===== src/rtl/gmii_tx_framer_pkg.sv =====
// Shared constants and state encoding for the GMII transmit framer.
package gmii_pkg;

  localparam logic [7:0]  PREAMBLE_BYTE = 8'h55;
  localparam logic [7:0]  SFD_BYTE      = 8'hD5;
  localparam logic [31:0] CRC32_POLY    = 32'hEDB88320;
  localparam logic [31:0] CRC32_INIT    = 32'hFFFFFFFF;

  typedef enum logic [2:0] {
    IDLE,
    PRE,
    DATA,
    FCS,
    IFG,
    DROP
  } tx_state_t;

endpackage


===== src/rtl/gmii_tx_framer_crc32_d8.sv =====
// Byte-wide reflected CRC-32 next-state function (crc32_d8).
// Only compiled when GMII_TX_FCS_EN is defined, since it is unused otherwise.
`ifdef GMII_TX_FCS_EN
module crc32_d8
  import gmii_pkg::*;
(
  input  logic [31:0] crc_in,
  input  logic [7:0]  d,
  output logic [31:0] crc_out
);

  // Fold the byte in LSB first, one polynomial division step per bit.
  always_comb begin
    logic [31:0] c;
    c = crc_in ^ {24'h000000, d};
    for (int unsigned i = 0; i < 8; i++) begin
      c = c[0] ? ((c >> 1) ^ CRC32_POLY) : (c >> 1);
    end
    crc_out = c;
  end

endmodule
`endif


===== src/rtl/gmii_tx_framer.sv =====
// GMII transmit framer: pops frames from a FWFT FIFO and emits
// preamble, SFD, payload (and FCS when GMII_TX_FCS_EN is defined),
// followed by the inter-frame gap. Underrun truncates the frame.
module gmii_tx_framer
  import gmii_pkg::*;
#(
  parameter int unsigned PREAMBLE_LEN = 7,
  parameter int unsigned IFG_BYTES    = 12
) (
  input  logic       gmii_gtx_clk,
  input  logic       sys_rst,
  input  logic       frm_empty,
  input  logic [7:0] frm_dout,
  input  logic       frm_last,
  output logic       frm_rd_en,
  output logic       fifo_dv,
  output logic [7:0] fifo_din,
  output logic       tx_underrun
);

  localparam logic [7:0] PRE_LAST = 8'(PREAMBLE_LEN);
  localparam logic [7:0] IFG_LAST = 8'(IFG_BYTES - 1);

  tx_state_t  state, state_nx;
  logic [7:0] cnt, cnt_nx;
  logic       dv_nx;
  logic [7:0] din_nx;
  logic       und_nx;

`ifdef GMII_TX_FCS_EN
  logic [31:0] crc, crc_nx, crc_upd, fcs_word;

  crc32_d8 u_crc32_d8 (
    .crc_in  (crc),
    .d       (frm_dout),
    .crc_out (crc_upd)
  );

  assign fcs_word = ~crc;
`endif

  // The FIFO is only popped while a frame body is being sent or dropped.
  assign frm_rd_en = ((state == DATA) || (state == DROP)) && !frm_empty;

  // Next-state and next-output decode.
  always_comb begin
    state_nx = state;
    cnt_nx   = cnt;
    dv_nx    = 1'b0;
    din_nx   = 8'h00;
    und_nx   = 1'b0;
`ifdef GMII_TX_FCS_EN
    crc_nx   = crc;
`endif
    case (state)
      IDLE: begin
        if (!frm_empty) begin
          state_nx = PRE;
          dv_nx    = 1'b1;
          din_nx   = PREAMBLE_BYTE;
          cnt_nx   = 8'd1;
`ifdef GMII_TX_FCS_EN
          crc_nx   = CRC32_INIT;
`endif
        end
      end
      PRE: begin
        dv_nx = 1'b1;
        if (cnt == PRE_LAST) begin
          din_nx   = SFD_BYTE;
          state_nx = DATA;
          cnt_nx   = '0;
        end else begin
          din_nx = PREAMBLE_BYTE;
          cnt_nx = cnt + 8'd1;
        end
      end
      DATA: begin
        if (!frm_empty) begin
          dv_nx  = 1'b1;
          din_nx = frm_dout;
`ifdef GMII_TX_FCS_EN
          crc_nx = crc_upd;
          if (frm_last) begin
            state_nx = FCS;
            cnt_nx   = '0;
          end
`else
          if (frm_last) begin
            state_nx = IFG;
            cnt_nx   = '0;
          end
`endif
        end else begin
          und_nx   = 1'b1;
          state_nx = DROP;
        end
      end
`ifdef GMII_TX_FCS_EN
      FCS: begin
        dv_nx  = 1'b1;
        din_nx = fcs_word[{cnt[1:0], 3'b000} +: 8];
        if (cnt[1:0] == 2'd3) begin
          state_nx = IFG;
          cnt_nx   = '0;
        end else begin
          cnt_nx = cnt + 8'd1;
        end
      end
`endif
      DROP: begin
        if (!frm_empty && frm_last) begin
          state_nx = IFG;
          cnt_nx   = '0;
        end
      end
      IFG: begin
        // The gap is counted only over cycles where dv is already low, so a
        // normal frame end spends one extra IFG cycle retiring its last byte.
        if (!fifo_dv) begin
          if (cnt == IFG_LAST) begin
            state_nx = IDLE;
            cnt_nx   = '0;
          end else begin
            cnt_nx = cnt + 8'd1;
          end
        end
      end
      default: begin
        state_nx = IDLE;
        cnt_nx   = '0;
      end
    endcase
  end

  // State, counter and registered GMII-side outputs.
  always_ff @(posedge gmii_gtx_clk or posedge sys_rst) begin
    if (sys_rst) begin
      state       <= IDLE;
      cnt         <= '0;
      fifo_dv     <= 1'b0;
      fifo_din    <= 8'h00;
      tx_underrun <= 1'b0;
    end else begin
      state       <= state_nx;
      cnt         <= cnt_nx;
      fifo_dv     <= dv_nx;
      fifo_din    <= din_nx;
      tx_underrun <= und_nx;
    end
  end

`ifdef GMII_TX_FCS_EN
  // Running CRC over emitted payload bytes.
  always_ff @(posedge gmii_gtx_clk or posedge sys_rst) begin
    if (sys_rst) begin
      crc <= '0;
    end else begin
      crc <= crc_nx;
    end
  end
`endif

endmodule


===== config.mk =====
export PLATFORM = asap7
export DESIGN_NAME = gmii_tx_framer
export DESIGN_NICKNAME = d
export VERILOG_FILES = /design/src/rtl/gmii_tx_framer_pkg.sv /design/src/rtl/gmii_tx_framer_crc32_d8.sv /design/src/rtl/gmii_tx_framer.sv
export SDC_FILE = /design/constraint.sdc
export NUM_CORES = 1
export LEC_CHECK = 0
export ABC_AREA = 1
export ABC_CLOCK_PERIOD_IN_PS = 180
export BUFFER_PORTS_ARGS = -buffer_cell BUFx2_ASAP7_75t_R
export CELL_PAD_IN_SITES_DETAIL_PLACEMENT = 1
export CELL_PAD_IN_SITES_GLOBAL_PLACEMENT = 1
export CORE_AREA = 1 1 8.2 8.4
export CORNER = BC
export DETAILED_ROUTE_END_ITERATION = 10
export DIE_AREA = 0 0 9.2 9.4
export PLACE_DENSITY_LB_ADDON = 0.1
export SETUP_SLACK_MARGIN = 30.0
export SYNTH_ARGS = -nofsm -noshare
export SYNTH_HDL_FRONTEND = slang
export SYNTH_HIERARCHICAL = 1
export SYNTH_MINIMUM_KEEP_SIZE = 0
export SYNTH_SLANG_ARGS = --single-unit

===== constraint.sdc =====
# times in ps, capacitances in fF
create_clock -name gmii_gtx_clk -period 180 [get_ports gmii_gtx_clk]
set_input_delay 36 -clock gmii_gtx_clk [delete_from_list [all_inputs] [get_ports gmii_gtx_clk]]
set_output_delay 36 -clock gmii_gtx_clk [all_outputs]
set_load 5 [all_outputs]

===== asap7_excerpts/config.mk =====
# Excerpt of asap7/config.mk
# The design's config.mk overrides what is set with ?=.
export DONT_USE_CELLS          = *x1p*_ASAP7* *xp*_ASAP7*
export DONT_USE_CELLS          += SDF* ICG*
export IO_PLACER_H             ?= M4
export IO_PLACER_V             ?= M5
export PLACE_DENSITY ?= 0.60
export MIN_ROUTING_LAYER       ?= M2
export MIN_CLK_ROUTING_LAYER   ?= M4
export MAX_ROUTING_LAYER       ?= M7

===== asap7_excerpts/tech.lef =====
# Excerpt of asap7/lef/asap7_tech_1x_201209.lef
LAYER M1
  TYPE ROUTING ;
  DIRECTION VERTICAL ;
  PITCH 0.036 ;
  WIDTH 0.018 ;
END M1
LAYER M2
  TYPE ROUTING ;
  DIRECTION HORIZONTAL ;
  WIDTH 0.018 ;
  PITCH 0.045 0.036 ;
END M2
LAYER M3
  TYPE ROUTING ;
  DIRECTION VERTICAL ;
  PITCH 0.036 ;
  WIDTH 0.018 ;
END M3
LAYER M4
  TYPE ROUTING ;
  DIRECTION HORIZONTAL ;
  PITCH 0.048 ;
  WIDTH 0.024 ;
END M4
LAYER M5
  TYPE ROUTING ;
  DIRECTION VERTICAL ;
  PITCH 0.048 ;
  WIDTH 0.024 ;
END M5
LAYER M6
  TYPE ROUTING ;
  DIRECTION HORIZONTAL ;
  PITCH 0.064 ;
  WIDTH 0.032 ;
END M6
LAYER M7
  TYPE ROUTING ;
  DIRECTION VERTICAL ;
  PITCH 0.064 ;
  WIDTH 0.032 ;
  TYPE ROUTING ;
  DIRECTION VERTICAL ;
END M7
# Excerpt of asap7/lef/asap7sc7p5t_28_R_1x_220121a.lef
SITE asap7sc7p5t
  CLASS CORE ;
  SIZE 0.054 BY 0.270 ;
END asap7sc7p5t

===== asap7_excerpts/setRC.tcl =====
# Excerpt of asap7/setRC.tcl
# Resistance in kohm and capacitance in fF, per um of wire. Final timing uses extracted values instead.
set_layer_rc -layer M2 -resistance 4.62311E-02 -capacitance 1.84542E-01
set_layer_rc -layer M3 -resistance 3.63251E-02 -capacitance 1.53955E-01
set_layer_rc -layer M4 -resistance 2.03083E-02 -capacitance 1.89434E-01
set_layer_rc -layer M5 -resistance 1.93005E-02 -capacitance 1.71593E-01
set_layer_rc -layer M6 -resistance 1.18619E-02 -capacitance 1.76146E-01
set_layer_rc -layer M7 -resistance 1.25311E-02 -capacitance 1.47030E-01
set_wire_rc -signal -resistance 3.23151E-02 -capacitance 1.73323E-01
set_wire_rc -clock -resistance 5.13971E-02 -capacitance 1.44549E-01

===== asap7_excerpts/cells.lib =====
/* Parts of the Liberty data used for synthesis and timing (excerpt, values as in the source). It
   holds, for a selection of cell families, the type with the most instances after synthesis of the
   first run. Some cells of the worst setup path after synthesis of the first run are included.
   Delay tables are given for some arcs of that path. Of an arc's conditions, only those that set
   its delay on the path are kept. The other tables are samples, cut to their first index points.
   All files have the units and conditions of the first. Everything else is left out. */
/* asap7/lib/NLDM/asap7sc7p5t_INVBUF_RVT_FF_nldm_220122.lib.gz */
library (asap7sc7p5t_INVBUF_RVT_FF_nldm_211120) {
  delay_model : table_lookup;
  capacitive_load_unit (1,ff);
  leakage_power_unit : "1pW";
  time_unit : "1ps";
  voltage_unit : "1V";
  input_threshold_pct_fall : 50;
  input_threshold_pct_rise : 50;
  nom_temperature : 0;
  nom_voltage : 0.77;
  output_threshold_pct_fall : 50;
  output_threshold_pct_rise : 50;
  slew_lower_threshold_pct_fall : 10;
  slew_lower_threshold_pct_rise : 10;
  slew_upper_threshold_pct_fall : 90;
  slew_upper_threshold_pct_rise : 90;
  operating_conditions (PVT_0P77V_0C) {
    process : 1;
    temperature : 0;
    voltage : 0.77;
  }
  lu_table_template (delay_template_7x7_x1) {
    variable_1 : input_net_transition;
    variable_2 : total_output_net_capacitance;
  }
  cell (INVx1_ASAP7_75t_R) {
    area : 0.04374;
    leakage_power () {
      value : 32.6162;
    }
    pin (Y) {
      direction : output;
      function : "!A";
      max_capacitance : 46.08;
    }
    pin (A) {
      direction : input;
      capacitance : 0.683716;
    }
  }
  cell (INVx5_ASAP7_75t_R) {
    area : 0.10206;
    pin (Y) {
      direction : output;
      function : "!A";
      max_capacitance : 184.32;
      timing () {
        related_pin : "A";
        timing_sense : negative_unate;
        timing_type : combinational;
        cell_fall (delay_template_7x7_x1) {
          index_1 ("5, 10, 20, 40, 80, 160, 320");
          index_2 ("2.88, 5.76, 11.52, 23.04, 46.08, 92.16, 184.32");
          values ( \
            "4.2963, 5.71274, 8.4638, 13.9009, 24.7266, 46.3062, 89.5788", \
            "5.29277, 7.09776, 9.98421, 15.3838, 26.2442, 47.8153, 91.0923", \
            "6.59726, 9.01964, 12.7441, 18.609, 29.4191, 51.0346, 94.1429", \
            "8.20061, 11.4463, 16.4159, 24.1455, 35.9509, 57.5018, 100.536", \
            "10.0308, 14.3484, 21.0467, 31.2758, 46.7958, 70.3923, 113.808", \
            "11.8806, 17.6703, 26.6137, 40.3296, 61.1463, 92.1672, 139.782", \
            "12.97, 20.6171, 32.727, 51.0755, 79, 120.344, 182.372" \
          );
        }
      }
    }
    pin (A) {
      direction : input;
      capacitance : 3.22842;
    }
  }
}
/* asap7/lib/NLDM/asap7sc7p5t_OA_RVT_FF_nldm_211120.lib.gz */
library (asap7sc7p5t_OA_RVT_FF_nldm_211120) {
  lu_table_template (delay_template_7x7_x1) {
    variable_1 : input_net_transition;
    variable_2 : total_output_net_capacitance;
  }
  power_lut_template (power_template_7x7_x1) {
    variable_1 : input_transition_time;
    variable_2 : total_output_net_capacitance;
  }
  cell (OAI21x1_ASAP7_75t_R) {
    area : 0.11664;
    leakage_power () {
      value : 91.5746;
    }
    pin (Y) {
      direction : output;
      function : "(!A1 * !A2) + (!B)";
      max_capacitance : 46.08;
      timing () {
        related_pin : "B";
        timing_sense : negative_unate;
        timing_type : combinational;
        when : "(!A1 * A2)";
        cell_fall (delay_template_7x7_x1) {
          index_1 ("5, 10, 20, 40, 80, 160, 320");
          index_2 ("0.72, 1.44, 2.88, 5.76, 11.52, 23.04, 46.08");
          values ( \
            "6.41503, 7.94793, 10.8912, 16.7177, 28.2227, 51.147, 97.0031", \
            "7.78411, 9.36725, 12.2977, 18.1639, 29.6751, 52.5956, 98.4508", \
            "9.66994, 11.7389, 15.2334, 21.1872, 32.652, 55.5896, 101.466", \
            "12.1052, 14.8063, 19.3571, 26.8192, 38.8282, 61.7045, 107.501", \
            "15.1958, 18.5703, 24.6103, 34.2527, 49.8587, 74.4561, 119.809", \
            "19.0765, 23.6156, 31.3625, 44.044, 64.2325, 95.8091, 145.462", \
            "23.9002, 29.6323, 39.6863, 56.1053, 82.5741, 124.173, 187.561" \
          );
        }
      }
      internal_power () {
        related_pin : "B";
        when : "(!A1 * A2)";
        rise_power (power_template_7x7_x1) {
          index_1 ("5, 10, 20");
          index_2 ("0.72, 1.44, 2.88");
          values ( \
            "0.448331, 0.457, 0.469057", \
            "0.437945, 0.443176, 0.454229", \
            "0.438069, 0.442039, 0.446175" \
          );
        }
      }
    }
    pin (A1) {
      direction : input;
      capacitance : 1.23921;
    }
    pin (A2) {
      direction : input;
      capacitance : 1.07892;
    }
    pin (B) {
      direction : input;
      capacitance : 1.37889;
    }
  }
}
/* asap7/lib/NLDM/asap7sc7p5t_SIMPLE_RVT_FF_nldm_211120.lib.gz */
library (asap7sc7p5t_SIMPLE_RVT_FF_nldm_250407) {
  cell (NAND2x1_ASAP7_75t_R) {
    area : 0.08748;
    cell_leakage_power : 73.0228;
    leakage_power () {
      value : 73.0228;
    }
    pin (Y) {
      direction : output;
      function : "(!A) + (!B)";
      max_capacitance : 46.08;
    }
    pin (A) {
      direction : input;
      capacitance : 1.07898;
    }
    pin (B) {
      direction : input;
      capacitance : 1.08055;
    }
  }
}
/* asap7/lib/NLDM/asap7sc7p5t_SEQ_RVT_FF_nldm_220123.lib */
library (asap7sc7p5t_SEQ_RVT_FF_nldm_220123) {
  lu_table_template (delay_template_7x7) {
    variable_1 : input_net_transition;
    variable_2 : total_output_net_capacitance;
  }
  power_lut_template (passive_power_template_7x1) {
    variable_1 : input_transition_time;
  }
  cell (DFFASRHQNx1_ASAP7_75t_R) {
    area : 0.37908;
    leakage_power () {
      value : 190.671;
    }
    pin (QN) {
      direction : output;
      function : "IQN";
      max_capacitance : 46.08;
      timing () {
        related_pin : "CLK";
        timing_sense : non_unate;
        timing_type : rising_edge;
        cell_fall (delay_template_7x7) {
          index_1 ("5, 10, 20, 40, 80, 160, 320");
          index_2 ("0.72, 1.44, 2.88, 5.76, 11.52, 23.04, 46.08");
          values ( \
            "36.5224, 40.4407, 46.7566, 56.3899, 71.9257, 99.6584, 153.253", \
            "38.0546, 41.9779, 48.2945, 57.9249, 73.4601, 101.169, 154.744", \
            "40.8568, 44.7739, 51.0991, 60.73, 76.2625, 103.966, 157.508", \
            "45.0069, 48.9207, 55.2367, 64.8754, 80.4174, 108.155, 161.747", \
            "50.5199, 54.4289, 60.7485, 70.3828, 85.9414, 113.695, 167.257", \
            "57.7569, 61.6462, 67.9493, 77.5765, 93.1119, 120.851, 174.49", \
            "66.8251, 70.6945, 76.9778, 86.5942, 102.135, 129.85, 183.41" \
          );
        }
      }
    }
    pin (CLK) {
      direction : input;
      capacitance : 0.503152;
      internal_power () {
        when : "(!D * !RESETN * !SETN * !QN)";
        rise_power (passive_power_template_7x1) {
          index_1 ("5, 10, 20");
          values ( \
            "0.3345, 0.32966, 0.324972" \
          );
        }
      }
    }
    pin (D) {
      direction : input;
      capacitance : 0.623429;
    }
    pin (RESETN) {
      direction : input;
      capacitance : 0.802909;
    }
    pin (SETN) {
      direction : input;
      capacitance : 1.16446;
    }
    ff (IQN,IQNN) {
      clear : "!SETN";
      clocked_on : "CLK";
      next_state : "!D";
      preset : "!RESETN";
    }
  }
}

# Yosys cells after proc, flatten, opt, wreduce, memory -nomap -nowiden
# Index checks and enable logic that the tools add are counted.
# word_totals
wordCells,52
input_bits,12
register_bits,21
output_inout_bits,11
# op_classes
n_mux,24
reduce_logical,8
n_addsub,1
eq_ne,14
# ops
cell,count
$mux 8,9
$pmux 8 s5,1
$pmux 8 s3,1
$mux 3,7
$pmux 3 s5,1
$ne 2x2->1 const B,6
$add 8x1->8 const B,1
$eq 8x3->1 const B,1
$eq 8x4->1 const B,1
$mux 7,1
$eq 3x3->1 const B,2
$reduce_and 6->1,1
$reduce_and 5->1,1
$eq 3x1->1 const B,1
$eq 3x2->1 const B,1
$logic_not 3->1,1
$mux 1,3
$ne 3x3->1 const B,1
$logic_and 1x1->1,2
$ne 2x1->1 const B,1
$pmux 1 s2,1
$reduce_or 2->1,1
$logic_not 1->1,1
$logic_or 1x1->1,1

# Logic depth before layout (Yosys ltp)
# Gate-level depths: netlist of the first run.
# logic_depth
depth_word,4
mapped_depth,8
ltp_nobuf,8

# Least setup slack after synthesis of the first run
# No wires, ideal clock.
# synth_timing
kind,reg-to-reg
startpoint,register state[0]
endpoint,register cnt[1]
path_buffers,0
path_slack_ps,-17.5
period_less_slack_ps,197.5
t_arrival_ps,182.3
required_time_ps,164.9
setup_time_ps,15.1
path_stages_with_launch,8
path_cell_list,DFFASRHQNx1 NAND2x2 NOR2x2 NAND2x2 OAI21x1 NOR2x2 INVx5 OAI21x1
# synth_between
elab_chain_len,3
word_cells_on_any_way,12
cone_classes,eq/ne: 9; mux: 1; reduce/logical: 2
# synth_lines
element,line_no,rtl
"start, declared",gmii_tx_framer.sv:24,"tx_state_t state, state_nx;"
"start signal, assigned",gmii_tx_framer.sv:145,state <= state_nx;
"$eq 3x3->1, or another cell as far along",gmii_tx_framer.sv:55,case (state)
$ne 2x1->1 (no source line) or $ne 2x2->1 (tied branches),n/a,
$reduce_and 5->1 (no source line),n/a,
"end signal, assigned",gmii_tx_framer.sv:146,cnt <= cnt_nx;
"end, declared",gmii_tx_framer.sv:25,"logic [7:0] cnt, cnt_nx;"
# Several ways; a longest one is shown, not always the timed one.
# A chain may end at the register's enable or synchronous reset.

# Worst setup path after layout of the first run
# layout_timing
startpoint,register state[2]
endpoint,output frm_rd_en
# layout_between
elab_chain_len,3
word_cells_on_any_way,4
cone_classes,eq/ne: 2; reduce/logical: 2
# layout_lines
element,line_no,rtl
$eq 3x2->1 or $eq 3x3->1 (tied branches),gmii_tx_framer.sv:43,assign frm_rd_en = ((state == DATA) || (state == DROP)) && !frm_empty;
$logic_or 1x1->1 *,gmii_tx_framer.sv:43,
$logic_and 1x1->1 *,gmii_tx_framer.sv:43,
"end, declared",gmii_tx_framer.sv:15,"output logic frm_rd_en,"
# Mark *: on every way between the ends. The rest lies on a longest branch, timed or not.

# Use of the excerpt's cells after synthesis of the first run
# synth_cell_usage
cell,count,area_um2
INVx1,27,1.181
OAI21x1,22,2.566
DFFASRHQNx1,21,7.961
NAND2x1,17,1.487
INVx5,1,0.102
types not in the excerpt (21),66,7.246
total,154,20.543

# Slew, load and delay along the worst setup path after synthesis of the first run
# No wires, ideal clock.
# synth_path_start
kind,reg-to-reg
launch_clock_arrival_ps,0.0
# synth_path_arcs
cell,arc,edges,in_slew_ps,fanout,load_fF,arc_delay_ps,out_arrival_ps
DFFASRHQNx1,CLK to QN,rise to fall,0.0,4,5.78,54.9,54.9
NAND2x2,A to Y,fall to rise,40.6,4,5.42,24.4,79.3
NOR2x2,B to Y,rise to fall,28.3,7,5.97,17.9,97.1
NAND2x2,B to Y,fall to rise,21.5,2,2.47,12.4,109.6
OAI21x1,B to Y,rise to fall,13.9,8,10.68,29.2,138.8
NOR2x2,A to Y,fall to rise,52.6,3,5.56,20.8,159.5
INVx5,A to Y,rise to fall,31.4,7,8.57,12.6,172.1
OAI21x1,A1 to Y,fall to rise,15.7,1,0.62,10.3,182.3
# synth_capture
t_arrival_ps,182.3
required_time_ps,164.9
path_slack_ps,-17.5

==> results of run 1 <==
==> layout make-up <==
class | instances | share of cell area (%)
inverters | 32 | 5.36
well taps | 54 | 5.36
repair buffers | 62 | 19.8
multi-input cells | 97 | 37.8
tie cells | 21 | 3.13
clock buffers | 4 | 1.54
flip-flops and latches | 21 | 27.1
==> layer usage <==
metal | global-route usage [%] | part of all wire (%) | up-vias | wire length, microns
M3 | 14.4 | 53 | 49 | 241
M1 | - | - | 625 | -
M2 | 15.1 | 39 | 901 | 180
M5 | 2.39 | 2.4 | 0 | 11
M6 | 0 | 0 | 0 | 0
M7 | 0 | 0 | - | 0
M4 | 1.44 | 4.8 | 12 | 22
==> synth_stat cells <==
master	n	area (sq um)
OAI21x1	22	2.57
BUFx6f	1	0.146
AND4x1	1	0.102
AO21x1	2	0.175
OAI22x1	1	0.146
AO32x1	1	0.117
AND2x2	5	0.437
DFFASRHQNx1	21	7.96
OR3x1	1	0.0875
OA21x2	5	0.510
TIEHIx1	1	0.0437
INVx1	27	1.18
BUFx2	2	0.146
AOI21x1	5	0.583
NAND3x1	2	0.321
NAND2x2	4	0.583
XOR2x2	5	0.802
AND3x1	5	0.437
AO221x1	1	0.146
NOR2x1	13	1.14
INVx2	3	0.175
NAND2x1	17	1.49
INVx5	1	0.102
INVx3	1	0.0729
NOR3x1	4	0.642
NOR2x2	3	0.437
==> timing repair <==
item,in CTS,in global routing
setup buffers,14,3
gates resized for setup,17,7
endpoints found under the setup margin,18,23
gates cloned,0,0
pin swaps,7,11
==> layout by cell type, fill, tap and decap left out, drive strengths merged <==
cell type / n
TIEHI: 21
OA21: 5
INV: 32
AO221: 1
AO32: 1
NAND2: 21
NOR2: 16
AND4: 1
NAND3: 2
OAI22: 1
AND3: 5
NOR3: 4
OR3: 1
AO21: 2
BUF: 66
AOI21: 5
DFFASRHQN: 21
AND2: 5
XOR2: 5
OAI21: 22
==> state kept, by name, indices dropped and copies added, names as in the netlist <==
signal       flops
cnt              8
fifo_din         8
state            3
fifo_dv          1
tx_underrun      1
==> power groups by stage <==
stage	sequential, mW	clock [mW]	combinational (mW)
2_1_floorplan	0.253	0	0.572
3_3_place_gp	0.239	0	0.796
3_5_place_dp	0.240	0	0.806
6_report	0.224	0.120	0.976
4_1_cts	0.224	0.121	0.939
5_1_grt	0.226	0.125	1.02
==> cells by family after synthesis <==
logic type	share of synthesized area [%]
and+or+nand+nor	27.6
xor gates and xnor gates	3.90
other	0.213
DFF	38.8
buffers and inverters	8.87
AOI/OAI and AO/OA	20.7
==> final timing paths <==
kind | start | endpoint | slack (ps)
setup reg to reg | state[2] | cnt[7] | -20
setup / recovery | state[2] | frm_rd_en | -25
hold reg to reg | cnt[6] | cnt[6] | 60
hold / removal | frm_dout[1] | fifo_din[1] | 6
max in group asynchronous | sys_rst | cnt[0] | 129
min in group asynchronous | sys_rst | fifo_din[6] | 29
==> stage by stage <==
| step | instance area [sq um] | hold slack, ps | TNS (ps) | setup slack [ps] |
|---|---|---|---|---|
| 6_report | 29.4 | 6.17 | -231 | -24.6 |
| 5_1_grt | 29.4 | 4.76 | -337 | -29.7 |
| 2_1_floorplan | 21.6 | 35.9 | -134 | -16.3 |
| 4_1_cts | 28.8 | 5.70 | -122 | -24.1 |
| 3_3_place_gp | 26.6 | 48.2 | 0 | 5.80 |
| 3_5_place_dp | 26.6 | 48.1 | 0 | 1.49 |
==> metrics, run 1 <==
Slew Limit Fails 0; FF+latch area 7.96 sq um; CP Cell Sequence BUFx3 > NAND2x2 > NOR2x2 > INVx2 > NAND2x2 > AND2x4 > BUFx6f; Reg clk slew, reported paths 30 ps; Tcrit/Tclk final 114%; maximum fanout along the worst path 2; Finished Core Util 56.5%; Slew HR 57.4%; Crit Path Class reg2out; first-pass GRT wire length 749 microns; Combinational Power Share 74.0%; drc violations 0; register bit total from synthesis 21; final std cells w/o fill 291; row count 27; largest stage delay on the critical path 48 ps; total power 1.32 mW; drt via density 5.45; CORE AREA 52.0 sq um; Worst Path Buf+Inv 3; register area share after synthesis 38.8%; status complete, but fails checks; Yosys cell types 26; failing checks setup timing; Setup-failing EPs final 15; dpl cells 270; Root Driver BUFx2; die width 9.20 microns; Switch Pwr 0.614 mW; Synth warnings 32; IO buf count 22; DIE AREA 86.5 sq um; Post-CTS Hold Fix Bufs 0; CTS Buf Count 3; GRT overflow 0; Hold Crit Class in2reg; die height 9.40 microns; HPWL after detailed placement 342 microns; layout net count 250; WL/cell 1.57 microns; Clock Latency Late Sink 36 ps; DRT antenna net count 0; Post-Synthesis Cells 154; CTS sink count 21; # IOs 23; DRT iter0 DRCs 8; footprint of the multi-input gates 11.1 sq um; Longest Clk Path Bufs 2; critical path arrival 169 ps; f_max 4890 MHz; vias in the first global route 1538; Worst VDD drop 8.33 mV; Post-Synthesis Cell Area 20.5 sq um; Antenna Cells 0; post-layout minimum cycle time 205 ps; pwr dens 44900 mW/mm^2; final worst slack -24.6 ps; starting density of the core 39.5%; path length in cells of the critical path 7; Seq pwr share 16.9%; Worst-Margin Slew 136 ps; MaxCap Viol Count 0; RSZ-0062 raised after global routing true; GRT Resource Usage Total 6.89%; routability cong. 0.526; CP delay by family, top flip-flops; Internal Power 0.706 mW; H-tree levels 1; largest net degree at the start of global routing 22; Filler cells 392; nature of the critical path endpoint primary output; worst path required time 144 ps; Pre-Repair DR Iteration Count 3; P_leak 16.4 nW; CP max stage cell DFFASRHQNx1; Critical Path Start Type register; worst reg2reg path depth 11; area growth from synthesis to layout 43.0%; share of cells above drive strength 1 41.8%; Clk pwr share 9.1%; worst hold path stage count 2; most common cell type on the critical path NAND2x2; Clock Skew 3.29 ps; Total Wirelength 456 microns; via count 1587; CTS tree done; switch share 46.5%; Synth Area per Inst 0.133 sq um; final hold viol count 0
(Power assumes the default switching activity.)
==> inputs of run 2 (changes only) <==
--- a/config.mk
+++ b/config.mk
@@ -10,11 +10,12 @@
 export BUFFER_PORTS_ARGS = -buffer_cell BUFx2_ASAP7_75t_R
 export CELL_PAD_IN_SITES_DETAIL_PLACEMENT = 1
 export CELL_PAD_IN_SITES_GLOBAL_PLACEMENT = 1
-export CORE_AREA = 1 1 8.2 8.4
+export CORE_AREA = 1.2 1.2 8.4 8.6
 export CORNER = BC
 export DETAILED_ROUTE_END_ITERATION = 10
-export DIE_AREA = 0 0 9.2 9.4
+export DIE_AREA = 0 0 9.6 9.8
 export PLACE_DENSITY_LB_ADDON = 0.1
+export RECOVER_POWER = 50
 export SETUP_SLACK_MARGIN = 30.0
 export SYNTH_ARGS = -nofsm -noshare
 export SYNTH_HDL_FRONTEND = slang
==> run 2 against run 1 <==
The flow still finishes with violations (setup timing). Worst hold slack better by 0.76 ps. Sequential share of layout area is 0.46 points lower. Sequential power is 6% higher. Register-to-register slack better by 5 ps.
==> metrics, run 2 (synthesis results as in run 1) <==
status complete, but fails checks; failing checks setup timing; Total Wirelength 478 microns; area growth from synthesis to layout 45.5%; Worst Hold Launch frm_dout[3]; Clock Latency Late Sink 36 ps; critical path arrival 169 ps; GRT Resource Usage Total 6.31%; share of cells above drive strength 1 43.9%; Clock Skew 3.83 ps; H-tree levels 1; Critical Path Start Type register; most frequent cells in the layout 27 x BUFx3, 24 x INVx1, 24 x BUFx2; Slew Limit Fails 0; largest net degree at the start of global routing 22; vias in the first global route 1596; MaxCap Viol Count 0; Cell Area, Placed 26.1 sq um; Slew HR 57.8%; Tcrit/Tclk final 114%; CORE AREA 50.0 sq um; GRT overflow 0; final instance area 29.9 sq um; Worst VDD drop 9.65 mV; pwr dens 45300 mW/mm^2; die width 9.60 microns; RSZ-0062 raised after global routing true; largest stage delay on the critical path 58 ps; worst path required time 144 ps; DRT iter0 DRCs 14; drc violations 0; final worst slack -25.4 ps; RR Startpoint state[2]; P_leak 17.1 nW; CTS Buf Count 3; nature of the critical path endpoint primary output; maximum fanout along the worst path 3; Top Registers cnt (8), fifo_din (8), state (3); leading cell type in the layout, fill and taps excluded BUFx3; drt via density 5.41; Longest Clk Path Bufs 2; CTS sink count 21; Setup-failing EPs final 14; final hold viol count 0; # IOs 23; die height 9.80 microns; via count 1563; Filler cells 387; starting density of the core 41.1%; IO buf count 22; DRT antenna net count 0; first-pass GRT wire length 754 microns; Crit Path Class reg2out; CP delay by family, top flip-flops; Post-CTS Hold Fix Bufs 0; post-layout minimum cycle time 205 ps; CTS tree done; Antenna Cells 0; hold slack 6.93 ps; CP max stage cell DFFASRHQNx1; Pre-Repair DR Iteration Count 3; most common cell type on the critical path NAND2x2; HPWL after detailed placement 349 microns; DIE AREA 94.1 sq um; routability cong. 0.532; Worst Path Buf+Inv 2; setup TNS -154 ps; Root Driver BUFx2; f_max 4870 MHz; Hold Crit Class in2reg; Reg clk slew, reported paths 29 ps; critical path launch point state[2]; CP Cell Sequence NAND2x2 > NOR2x2 > INVx2 > NAND2x2 > AND2x4 > BUFx6f; layout net count 250; row count 26; Worst-Margin Slew 135 ps; WL/cell 1.65 microns
run 2: path summary, 6_finish.rpt:
check	endpoint	slack, ps	depth (start not counted)
max in group asynchronous	state[1]	128	2
worst max-delay path	frm_rd_en	-25	6
worst max register to register	cnt[4]	-15	9
worst min-delay path	fifo_din[3]	7	2
min in group asynchronous	fifo_din[4]	29	2
worst min register to register	cnt[6]	59	3
run 2: cell type report:
cell class / instances / area (sq um) / share of cell area, %
well taps: 52 / 1.52 / 5.07
tie cells: 21 / 0.919 / 3.07
inverters: 32 / 1.59 / 5.32
flip-flops and latches: 21 / 7.96 / 26.6
multi-input cells: 97 / 11.5 / 38.6
repair buffers: 62 / 5.90 / 19.8
clock buffers: 4 / 0.452 / 1.51
run 2: power by group:
group          total [mW]  internal (mW)  switching, mW
combinational        1.00          0.455          0.546
sequential          0.237          0.202         0.0342
clock               0.117         0.0603         0.0569
run 2: per-layer routing:
metal  wire length, microns  global-route usage, %  vias to the layer above
M3                      251                   13.3                       48
M1                        -                      -                      624
M7                        0                      0                        -
M6                        0                      0                        0
M5                       14                   1.90                        0
M4                       25                   1.51                       15
M2                      186                   13.7                      876
run 2: worst register-to-register path: stages (launching register included):
cell,delay (ps)
DFFASRHQNx1,58
NAND2x2,19
NOR2x2,11
BUFx3,14
BUFx6f,13
NAND2x2,9
OAI21x1,16
NOR2x2,17
INVx5,12
OAI21x1,12
run 2: repair_timing:
item	CTS	global route
pin swaps	6	19
setup endpoints to repair	19	22
gates cloned	0	0
setup buffers	13	9
resized for setup	14	15
run 2: metrics by stage:
step	utilization (%)	total power, mW	worst slack (ps)	std cells
floorplan	-	0.825	-16.3	174
global route	59.7	1.41	-32.3	289
detailed placement	52.2	1.02	-1.38	263
finish	59.7	1.35	-25.4	289
global placement	52.2	1.01	0.663	263
CTS	56.7	1.24	-26.8	280
==> inputs of run 3 (changes only) <==
==> constraint.sdc (replaced) <==
# times in ps, capacitances in fF
create_clock -name gmii_gtx_clk -period 180 [get_ports gmii_gtx_clk]
set_input_delay 27 -clock gmii_gtx_clk [delete_from_list [all_inputs] [get_ports gmii_gtx_clk]]
set_output_delay 27 -clock gmii_gtx_clk [all_outputs]
set_load 5 [all_outputs]
==> run 3 against run 2 <==
Largest cell class unchanged. Largest power group unchanged. Combinational power is 6% lower. The flow still finishes with violations (setup timing). Critical path type unchanged. Critical endpoint unchanged. Core utilization is 2.0 points lower. Worst setup slack better by 8.3 ps.
==> metrics, run 3 (synthesis results as in run 1) <==
status complete, but fails checks; failing checks setup timing; DRT iter0 DRCs 24; Root Driver BUFx2; Total Wirelength 466 microns; CTS tree done; Slew HR 56.8%; vias in the first global route 1579; HPWL after detailed placement 355 microns; CORE AREA 50.0 sq um; critical path arrival 170 ps; Worst-Margin Slew 138 ps; dpl cells 266; P_leak 15.8 nW; most frequent cells in the layout 28 x BUFx3, 27 x BUFx2, 25 x INVx1; Clock Skew 3.17 ps; Antenna Cells 0; Hold Crit Class in2reg; H-tree levels 1; # IOs 23; DRT M2 WL 179 microns; total power 1.29 mW; drc violations 0; flop2flop setup slack -10 ps; final worst slack -17.0 ps; die height 9.80 microns; nature of the critical path endpoint primary output; final std cells w/o fill 287; Reg clk slew, reported paths 28 ps; drt via density 5.53; Highest Signal Layer M5; largest net degree at the start of global routing 22; WL M4 25 microns; GRT Resource Usage Total 6.22%; area growth from synthesis to layout 40.5%; share of cells above drive strength 1 40.9%; starting density of the core 41.1%; Clock Latency Late Sink 36 ps; Tcrit/Tclk final 109%; row count 26; Pre-Repair DR Iteration Count 4; DRT antenna net count 0; Slew Limit Fails 0; R2R Path End cnt[6]; final hold viol count 0; DIE AREA 94.1 sq um; MaxCap Viol Count 0; worst reg2reg path depth 9; GRT overflow 0; first-pass GRT wire length 748 microns; f_max 5070 MHz; IO buf count 22; RR Startpoint state[2]; Longest Clk Path Bufs 2; layout net count 248; M3 wire len 244 microns; WL/cell 1.62 microns; footprint of the multi-input gates 11.1 sq um; Crit Path Class reg2out; CTS sink count 21; post-layout minimum cycle time 197 ps; critical path launch point state[2]; CP endpoint frm_rd_en; leading cell type in the layout, fill and taps excluded BUFx3; Worst VDD drop 9.88 mV; Top Registers cnt (8), fifo_din (8), state (3); RSZ-0062 raised after global routing true; CTS Buf Count 3; FF+latch area 7.96 sq um; Filler cells 389; die width 9.60 microns; routability cong. 0.534; setup TNS -96.5 ps; Critical Path Start Type register; via count 1587; Setup-failing EPs final 12; worst path required time 153 ps; pwr dens 44700 mW/mm^2; maximum fanout along the worst path 2
-- run 3: where the power goes --
group	internal [mW]	total (mW)	switching, mW
sequential	0.202	0.234	0.0318
clock	0.0604	0.118	0.0579
combinational	0.416	0.937	0.521
-- run 3: how the worst min path moves through the flow --
stage / start / end / slack, ps / cells past startpoint
finish: frm_dout[2] / fifo_din[2] / 2 / 2
global route: frm_dout[2] / fifo_din[2] / 0.2 / 2
CTS: frm_dout[2] / fifo_din[2] / 1 / 2
detailed placement: frm_dout[3] / fifo_din[3] / 40 / 2
global placement: frm_dout[5] / fifo_din[5] / 39 / 2
floorplan: frm_dout[1] / fifo_din[1] / 27 / 1
-- run 3: repair_timing --
action | CTS | global route
gates resized for setup | 13 | 2
endpoints found under the hold margin | 4 | 0
endpoints found under the setup margin | 17 | 21
hold buffers | 4 | 0
pin swaps | 15 | 6
setup buffers | 9 | 4
-- run 3: through the flow --
step,setup WS [ps],hold WS [ps],util (%),instance area (sq um)
4_1_cts,-17.9,1.48,56.7,28.4
5_1_grt,-24.7,0.238,57.7,28.9
2_1_floorplan,-16.3,26.9,-,21.6
6_report,-17.0,2.21,57.7,28.9
3_3_place_gp,6.19,39.2,52.6,26.3
3_5_place_dp,3.18,39.5,52.6,26.3
-- run 3: worst max-delay path: stages, from the launching register on --
cell and delay [ps]:
DFFASRHQNx1 48, BUFx3 17, INVx3 5, BUFx6f 12, NAND3x2 14, NAND2x2 8
AND2x4 15, BUFx6f 13
-- run 3: layout make-up --
class	instances	area share (%)
multi-input cells	97	38.4
flip-flops and latches	21	27.6
repair buffers	60	18.5
inverters	32	5.51
well taps	52	5.25
tie cells	21	3.18
clock buffers	4	1.57
-- run 3: layer usage --
layer	up-vias	GRT usage [%]
M7	-	0
M6	0	0
M5	0	2.03
M4	16	1.29
M3	55	12.5
M2	896	14.3
M1	620	-
